## src/rtl/mem_port_arbiter_pkg.sv

```systemverilog
// Shared definitions for the two-requester memory port arbiter:
// state encoding, owner encoding and the default abort timeout.
package mem_port_arbiter_pkg;

  typedef enum logic [1:0] {
    ST_IDLE   = 2'd0,
    ST_BUSY_I = 2'd1,
    ST_BUSY_D = 2'd2
  } state_e;

  localparam logic OWNER_I = 1'b0;
  localparam logic OWNER_D = 1'b1;

  localparam int unsigned TIMEOUT_DEFAULT = 16;

endpackage

```

## src/rtl/mem_port_arbiter_mux.sv

```systemverilog
// Two-input word mux: y_o = d1_i when s_i is high, d2_i otherwise.
module mem_port_arbiter_mux #(
  parameter int unsigned W = 32
) (
  input  logic         s_i,
  input  logic [W-1:0] d1_i,
  input  logic [W-1:0] d2_i,
  output logic [W-1:0] y_o
);

  assign y_o = s_i ? d1_i : d2_i;

endmodule

```

## src/rtl/mem_port_arbiter.sv

```systemverilog
// Arbitrates one memory port between instruction fetch and data access,
// alternating on ties and aborting an access after TIMEOUT cycles without ack.
module mem_port_arbiter
  import mem_port_arbiter_pkg::*;
#(
  parameter int unsigned TIMEOUT = TIMEOUT_DEFAULT
) (
  input  logic        clk,
  input  logic        rst,
  input  logic        i_req,
  input  logic [31:0] i_addr,
  input  logic        d_req,
  input  logic        d_we,
  input  logic [31:0] d_addr,
  input  logic [31:0] d_wdata,
  input  logic        mem_ack,
  input  logic [31:0] mem_rdata,
  output logic        mem_req,
  output logic        mem_we,
  output logic [31:0] mem_addr,
  output logic [31:0] mem_wdata,
  output logic        sel,
  output logic [31:0] rdata,
  output logic        i_done,
  output logic        d_done,
  output logic        i_err,
  output logic        d_err
);

  localparam int unsigned CW = $clog2(TIMEOUT) + 1;

  state_e        state_q, state_d;
  logic          sel_q, sel_d;
  logic          last_q, last_d;
  logic [CW-1:0] cnt_q, cnt_d;

  logic busy;
  logic tmo;
  logic fin;

  assign busy = (state_q != ST_IDLE);
  assign tmo  = (cnt_q == CW'(TIMEOUT - 1));
  // ack takes priority: a timeout coinciding with ack is a normal completion
  assign fin  = busy && (mem_ack || tmo);

  always_ff @(posedge clk or posedge rst) begin
    if (rst) begin
      state_q <= ST_IDLE;
      sel_q   <= OWNER_I;
      last_q  <= OWNER_I;
      cnt_q   <= '0;
    end else begin
      state_q <= state_d;
      sel_q   <= sel_d;
      last_q  <= last_d;
      cnt_q   <= cnt_d;
    end
  end

  always_comb begin
    state_d = state_q;
    sel_d   = sel_q;
    last_d  = last_q;
    cnt_d   = cnt_q;
    unique case (state_q)
      ST_IDLE: begin
        cnt_d = '0;
        if (d_req && (!i_req || last_q == OWNER_I)) begin
          state_d = ST_BUSY_D;
          sel_d   = OWNER_D;
          last_d  = OWNER_D;
        end else if (i_req) begin
          state_d = ST_BUSY_I;
          sel_d   = OWNER_I;
          last_d  = OWNER_I;
        end
      end
      ST_BUSY_I, ST_BUSY_D: begin
        if (fin) state_d = ST_IDLE;
        else     cnt_d   = cnt_q + CW'(1);
      end
      default: state_d = ST_IDLE;
    endcase
  end

  assign mem_req   = busy;
  assign mem_we    = (state_q == ST_BUSY_D) && d_we;
  assign mem_wdata = d_wdata;
  assign rdata     = mem_rdata;
  assign sel       = sel_q;

  assign i_done = fin && (state_q == ST_BUSY_I);
  assign d_done = fin && (state_q == ST_BUSY_D);
  assign i_err  = i_done && !mem_ack;
  assign d_err  = d_done && !mem_ack;

  mem_port_arbiter_mux #(.W(32)) u_addr_mux (
    .s_i  (sel_q),
    .d1_i (d_addr),
    .d2_i (i_addr),
    .y_o  (mem_addr)
  );

endmodule

```

## config.mk

```make
export PLATFORM = asap7
export DESIGN_NAME = mem_port_arbiter
export DESIGN_NICKNAME = d
export VERILOG_FILES = /design/src/rtl/mem_port_arbiter_pkg.sv /design/src/rtl/mem_port_arbiter_mux.sv /design/src/rtl/mem_port_arbiter.sv
export SDC_FILE = /design/constraint.sdc
export NUM_CORES = 1
export LEC_CHECK = 0
export BUFFER_PORTS_ARGS = -buffer_cell BUFx3_ASAP7_75t_R
export CELL_PAD_IN_SITES_DETAIL_PLACEMENT = 0
export CELL_PAD_IN_SITES_GLOBAL_PLACEMENT = 1
export CORE_ASPECT_RATIO = 1.4
export CORE_MARGIN = 1.5
export CORE_UTILIZATION = 18
export CORNER = TC
export CTS_CLUSTER_SIZE = 8
export DETAILED_ROUTE_END_ITERATION = 10
export HOLD_SLACK_MARGIN = 12.0
export MAX_ROUTING_LAYER = M5
export PLACE_DENSITY_LB_ADDON = 0.05
export SYNTH_ARGS = -nofsm -noshare
export SYNTH_HDL_FRONTEND = slang
export SYNTH_SLANG_ARGS = --single-unit
```

## constraint.sdc

```tcl
# times in ps, capacitances in fF
create_clock -name clk -period 230 [get_ports clk]
set_input_delay 0 -clock clk [delete_from_list [all_inputs] [get_ports clk]]
set_output_delay 0 -clock clk [all_outputs]
set_load 3 [all_outputs]
```

==> results of run 1 <==
[area by class of cell]
type	count	area, um^2	share of cell area, %
Sequential cell	8	3.033	9.395
Inverter	8	0.3499	1.084
Timing Repair Buffer	195	16.21	50.23
Tap cell	86	2.508	7.769
Multi-Input combinational cell	102	9.521	29.49
Clock buffer	3	0.3062	0.9485
Tie cell	8	0.3499	1.084
[tightest hold or removal path, cell delays in order]
cell and delay, ps:
BUFx2 13, BUFx3 16, BUFx2 18, AO21x1 18, OAI21x1 7
[report_power, final]
group          switching (mW)  internal (mW)
sequential             0.0116         0.0501
clock                  0.0146         0.0233
combinational           0.269          0.290
[cell usage in the layout (no fill, tap or decap), drive strengths merged]
cell type	count
TIEHI	8
AO221	1
OA31	1
OR3	2
OA21	1
OA211	2
NAND2	4
BUF	198
AND3	5
AND2	37
AOI21	1
NOR2	3
OR2	3
AO21	34
OR4	3
INV	8
OAI21	2
DFFASRHQN	8
AO32	2
NOR3	1
[state kept, by name, summed over array words and instances (netlist names)]
register  cells
cnt_q         5
last_q        1
state_q       2
[path summary, 6_finish.rpt]
path,startpoint,to,slack (ps),depth (start not counted)
min in group asynchronous,rst,cnt_q[4],25,6
worst max register to register,cnt_q[2],cnt_q[1],6,6
worst max-delay path,cnt_q[2],i_err,-24,5
worst min-delay path,i_req,last_q,13,5
worst min register to register,cnt_q[4],cnt_q[4],82,2
max in group asynchronous,rst,state_q[1],191,6
[layer usage]
metal,GRT usage (%),vias up,share of wire (%)
M6,-,0,0
M4,3.205,148,12
M2,10.32,958,29
M7,-,-,0
M1,-,817,-
M3,10.36,244,38
M5,7.470,0,20
[cell families after synthesis]
group	share of synthesized area, %
compound gates	23.67
other cells	0.2423
buf+inv	30.21
simple gates	29.08
flops	16.80
[timing repair]
action / CTS / global route
setup buffers: 2 / 4
endpoints found under the hold margin: 77 / 0
setup endpoints to repair: 7 / 27
hold buffers: 74 / 0
gates resized for setup: 3 / 2
pin swaps: 1 / 6
==> flow_summary.ini, run 1 <==
[setup_path]
cp_top_family = simple AND/OR/NAND/NOR gates
critPathMaxStageDelay_ps = 63
crit_fanout = 4
path_buf_inv = 1
cp.required_ps = 230
cp_common_cell = OR3x1
startpoint_type = flop
crit_chain = OR3x1, OR3x1, NAND2x1, AND3x1, BUFx3
end_kind = output pin
critical_path_class = reg2out
crit_arrival_ps = 254
cp_slowest_cell = DFFASRHQNx1

[cts]
cts_buffers = 3
clk_pin_slew_ps = 13
clock_path_buffers = 2
clock_latency_ps = 46
cts_tree = built
htree_num_levels = 1
cts-root-buf = BUFx4
clock-sinks = 8

[finish]
finish.instance_area_um2 = 32.28
layout-drive-gt1-share_pct = 75.62
fin_cells = 410
nNetsFinal = 460
antenna-diode-count = 0
num-fill-cells = 538
areaGrowthSynthToFinish_pct = 78.84
post-route-util_pct = 33.01

[routing]
drc = 0
dr.pass1.iters = 2
routed_via_density = 5.285
m4_wirelength_um = 116
wl_per_cell_um = 2.268
drtIter0Drc = 34
finalWirelength_um = 930
ant_nets = 0
vias = 2167
wl_m2_um = 268
m3WireLength_um = 356

[synthesis]
synth_top_cell_by_area = BUFx2
synth_top_area_share_pct = 28.27
synth.most_common_cell = BUFx2
synth_cell_types = 22
synthFlopType = DFFASRHQNx1
ys_top_cells_by_count = BUFx2 (70), AND2x2 (37), AO21x1 (34)
syn_area_per_cell_um2 = 0.09550
netlist_top_cells_area = BUFx2 (28%), AND2x2 (18%), DFFASRHQNx1 (17%), AO21x1 (16%), AND3x1 (2.4%)
ys_ff_latch = 8
synth-seq-area-share_pct = 16.80
ys_warn_count = 1
synth_area_um2 = 18.05
async_flop_share_pct = 100.0
netlist_instances = 189

[place]
place_hpwl_um = 585.4
gp_congestion = 0.5431
numPortBuffers = 108
placed_cells_incl_taps = 327
pre_cts_ws_ps = 16.96
placed_area_um2 = 25.88

[floorplan]
die_area_um2 = 170.2
io-pin-count = 237
die_x_um = 11.46
fp-row-count = 43
dieHeight_um = 14.85
initial_core_util_pct = 18.46
core_um2 = 97.80

[grt]
grt_use_total_pct = 8.094
grt_pass1_wl_mm = 1.338
grt_start_max_net_pins = 35
gr-total-overflow = 0
grt_pass1_vias = 2283

[sta]
fin_ws_ps = -24.38
relSlewSlack_pct = 81.50
hold_violations = 0
rsz0062_at_grt = yes
min_period_ps = 254.4
worst_clock_skew_ps = 1.398
tightest_slew_ps = 59.19
finalSetupTns_ps = -84.16
setup_violations = 4
fmax_mhz = 3931
drv_slew = 0
fin_crit_sh_pct = 110.6
whs_ps = 12.71

[outcome]
violations = setup timing
status = finished with violations

[job]
max_cap_viol_count = 0

[power_and_ir_drop]
finalPower_mw = 0.6593
p_leak_nw = 29.36
vdd_ir_drop_max_v = 0.005247
powerDensity_nw_per_um2 = 20420

[hold_path]
hold_path_class = in2reg
Note: power is estimated with default switching activity, not from simulation.
==> run 2, diff against run 1 <==
Settings changed: CORE_UTILIZATION 18 to 16.
Clock period 230 ps to 215 ps, I/O delays scaled along.
==> flow_summary.ini, run 2 (synthesis gave the netlist of run 1 again) <==
[cts]
clock_path_buffers = 2
clk_pin_slew_ps = 13
cts_buffers = 3
clock-sinks = 8
cts_tree = built
htree_num_levels = 1
cts-root-buf = BUFx4
clock_latency_ps = 46

[routing]
wl_per_cell_um = 2.363
m3WireLength_um = 422
drtIter0Drc = 30
m4_wirelength_um = 113
vias = 2210
wl_m2_um = 286
routed_via_density = 5.237
drc = 0
finalWirelength_um = 997
ant_nets = 0
dr.pass1.iters = 2

[job]
max_cap_viol_count = 0

[floorplan]
fp-row-count = 46
dieHeight_um = 15.57
io-pin-count = 237
initial_core_util_pct = 16.21
die_x_um = 11.98
die_area_um2 = 186.4
core_um2 = 111.3

[setup_path]
critical_path_class = reg2out
crit_arrival_ps = 255
cp.required_ps = 215
end_kind = output pin
crit_chain = OR3x1, OR3x1, NAND2x1, AND3x1, BUFx3
startpoint_type = flop
crit_fanout = 4
cp_slowest_cell = DFFASRHQNx1
critPathMaxStageDelay_ps = 64
cp_common_cell = OR3x1

[sta]
worst_clock_skew_ps = 1.579
fin_ws_ps = -39.62
hold_violations = 0
min_period_ps = 254.6
setup_violations = 36
relSlewSlack_pct = 85.92
fmax_mhz = 3927
drv_slew = 0
tightest_slew_ps = 45.05
rsz0062_at_grt = yes
fin_crit_sh_pct = 118.4

[place]
gp_congestion = 0.5300
place_hpwl_um = 620.9
numPortBuffers = 108
pre_cts_ws_ps = 8.472

[grt]
grt_pass1_wl_mm = 1.430
grt_pass1_vias = 2349
gr-total-overflow = 0
grt_use_total_pct = 7.988
grt_start_max_net_pins = 18

[finish]
num-fill-cells = 591
final_cell_mix = BUFx3 (117), BUFx2 (73), AO21x1 (34)
post-route-util_pct = 32.41
final_common_cell = BUFx3
top_register = cnt_q
largest_reg_flops = 5
top_regs = cnt_q x5, state_q x2, last_q x1
areaGrowthSynthToFinish_pct = 99.92
layout-drive-gt1-share_pct = 76.36
antenna-diode-count = 0
nNetsFinal = 466

[hold_path]
hold_path_class = in2reg

[outcome]
violations = setup timing
status = finished with violations

[power_and_ir_drop]
p_leak_nw = 34.96
vdd_ir_drop_max_v = 0.004641
powerDensity_nw_per_um2 = 23890
run 2: changes by cell type in the layout (fill, tap and decap cells not counted):
cell     before  now
INVx3         0    1
BUFx10        0    1
BUFx12f       0    6
AND2x4        0   33
AND2x2       37    4
BUFx4f        0    1
INVx1         8    7
BUFx2        74   73
BUFx6f        4    3
run 2: report_power, final:
group	internal (mW)	total [mW]	switching (mW)
clock	0.0249	0.0397	0.0148
sequential	0.0536	0.0642	0.0106
combinational	0.424	0.758	0.334
run 2: repair_timing:
item / 4_1_cts / 5_1_grt
hold buffers: 73 / 0
gates resized for setup: 57 / 2
cloned: 5 / 0
endpoints found under the hold margin: 77 / 0
setup endpoints to repair: 38 / 38
setup buffers: 5 / 0
pin swaps: 31 / 1
run 2: critical path, delay by kind of cell, from the launching register on:
| family | cells | cell delay, ps |
|---|---|---|
| AND/OR/NAND/NOR | 4 | 122 |
| flip-flops | 1 | 64 |
| buffers and inverters | 1 | 21 |
run 2: layer usage:
layer	global-route usage, %	part of all wire, %
M2	10.16	29
M3	11.44	42
M4	2.821	11
M5	6.161	18
M6	-	0
M7	-	0
run 2: final timing paths:
kind / start / to / slack [ps] / depth (start not counted)
max in group asynchronous: rst / cnt_q[2] / 176 / 6
min reg2reg: state_q[1] / cnt_q[0] / 83 / 2
min in group asynchronous: rst / cnt_q[1] / 26 / 6
min: d_req / state_q[1] / 13 / 4
max: cnt_q[1] / d_err / -40 / 5
max reg2reg: cnt_q[1] / cnt_q[4] / 4 / 5
run 2: final cells by class:
class / count / area, um^2 / share of cell area, %
Clock buffer: 3 / 0.3062 / 0.8485
Tie cell: 8 / 0.3499 / 0.9697
Timing Repair Buffer: 201 / 17.89 / 49.58
Sequential cell: 8 / 3.033 / 8.404
Tap cell: 92 / 2.683 / 7.434
Multi-Input combinational cell: 102 / 11.45 / 31.72
Inverter: 8 / 0.3791 / 1.051
run 2: per-stage QoR:
stage	total power, mW	cells	cell area, um^2	hold slack (ps)	setup TNS [ps]
2_1_floorplan	0.4391	196	18.36	-4.416	0
6_report	0.8619	422	36.09	12.59	-576.6
3_5_place_dp	0.6219	336	26.38	0.07069	0
5_1_grt	0.8993	422	36.09	13.66	-814.3
3_3_place_gp	0.6273	336	26.38	0.07069	0
4_1_cts	0.8700	422	36.01	13.51	-604.2
==> run 3, diff against run 2 <==
Settings changed: MAX_ROUTING_LAYER M5 to not set.
==> flow_summary.ini, run 3 (synthesis gave the netlist of run 1 again) <==
[sta]
relSlewSlack_pct = 85.61
fin_ws_ps = -40.30
hold_violations = 0
fin_crit_sh_pct = 118.7
finalSetupTns_ps = -551.9
drv_slew = 0
rsz0062_at_grt = yes
min_period_ps = 255.3
worst_clock_skew_ps = 1.321
tightest_slew_ps = 46.06
setup_violations = 36
fmax_mhz = 3917

[finish]
largest_reg_flops = 5
finish.instance_area_um2 = 36.23
final_common_cell = BUFx3
post-route-util_pct = 32.54
areaGrowthSynthToFinish_pct = 100.7
top_regs = cnt_q x5, state_q x2, last_q x1
antenna-diode-count = 0
top_register = cnt_q
final_cell_mix = BUFx3 (117), BUFx2 (73), AO21x1 (34)
layout-drive-gt1-share_pct = 77.38
nNetsFinal = 472
num-fill-cells = 607

[routing]
vias = 2251
wl_per_cell_um = 2.390
dr.pass1.iters = 2
drtIter0Drc = 10
drc = 0
routed_via_density = 5.259
finalWirelength_mm = 1.023
ant_nets = 0

[cts]
clock_path_buffers = 2
cts_tree = built
clock-sinks = 8
cts_buffers = 3
htree_num_levels = 1
clk_pin_slew_ps = 14
cts-root-buf = BUFx4
clock_latency_ps = 47

[setup_path]
path_buf_inv = 1
crit_fanout = 4
cp_top_family = simple AND/OR/NAND/NOR gates
rrSetupSlack_ps = 8
critPathMaxStageDelay_ps = 65
cp_common_cell = OR3x1
cp.required_ps = 215
startpoint_type = flop
end_kind = output pin
crit_chain = OR3x1, OR3x1, NAND2x1, AND3x1, BUFx3
crit_arrival_ps = 255
critical_path_class = reg2out
cp_slowest_cell = DFFASRHQNx1

[power_and_ir_drop]
powerDensity_nw_per_um2 = 25000
p_leak_nw = 35.34
vdd_ir_drop_max_v = 0.004951
finalPower_mw = 0.9056

[floorplan]
fp-row-count = 46
initial_core_util_pct = 16.21
io-pin-count = 237
core_um2 = 111.3
die_area_um2 = 186.4
die_x_um = 11.98
dieHeight_um = 15.57

[outcome]
violations = setup timing
status = finished with violations

[hold_path]
hold_path_class = in2reg

[place]
pre_cts_ws_ps = 7.795
placed_area_um2 = 26.38
numPortBuffers = 108
place_hpwl_um = 623.6
gp_congestion = 0.5098

[grt]
gr-total-overflow = 0
grt_start_max_net_pins = 11
grt_pass1_vias = 2357
grt_use_total_pct = 6.244
grt_pass1_wl_mm = 1.447

[job]
max_cap_viol_count = 0
-- run 3: per-stage QoR --
stage          std cells  hold WS, ps
5_1_grt              428        14.56
3_3_place_gp         336      0.06169
3_5_place_dp         336      0.06169
4_1_cts              427        13.03
2_1_floorplan        196       -4.416
6_report             428        13.49
-- run 3: routing by layer --
| layer | wire (um) | GRT usage (%) | up-vias |
|---|---|---|---|
| M2 | 292 | 10.04 | 1012 |
| M5 | 170 | 5.839 | 0 |
| M7 | 0 | 0 | - |
| M3 | 442 | 12.07 | 256 |
| M6 | 0 | 0 | 0 |
| M4 | 118 | 2.925 | 142 |
| M1 | - | - | 841 |
-- run 3: report_power, final --
group          switching [mW]  internal, mW
logic                   0.343         0.457
clock network          0.0162        0.0250
registers              0.0101        0.0536
total                   0.370         0.536
-- run 3: path summary, 6_finish.rpt --
check,from,endpoint,cells past startpoint
worst max-delay path,cnt_q[1],d_err,5
worst min-delay path,mem_ack,state_q[0],4
worst max register to register,last_q,state_q[1],7
worst min register to register,state_q[1],cnt_q[0],2
max in group asynchronous,rst,state_q[0],6
min in group asynchronous,rst,cnt_q[4],6
-- run 3: area by class of cell --
class | count | area, um^2 | area share, %
Tap cell | 92 | 2.683 | 7.404
Multi-Input combinational cell | 102 | 10.16 | 28.05
Tie cell | 8 | 0.3499 | 0.9658
Timing Repair Buffer | 207 | 19.17 | 52.92
Sequential cell | 8 | 3.033 | 8.370
Inverter | 8 | 0.5249 | 1.449
Clock buffer | 3 | 0.3062 | 0.8451
-- run 3: timing repair --
action	4_1_cts	5_1_grt
hold buffers	73	0
resized for setup	48	9
endpoints found under the hold margin	77	0
setup buffers	7	2
endpoints found under the setup margin	38	40
pin swaps	9	4
gates cloned	8	0
-- run 3: tightest hold or removal path: stages --
cell and delay, ps:
BUFx3 17, INVx1 14, AND2x2 24, AO32x1 19
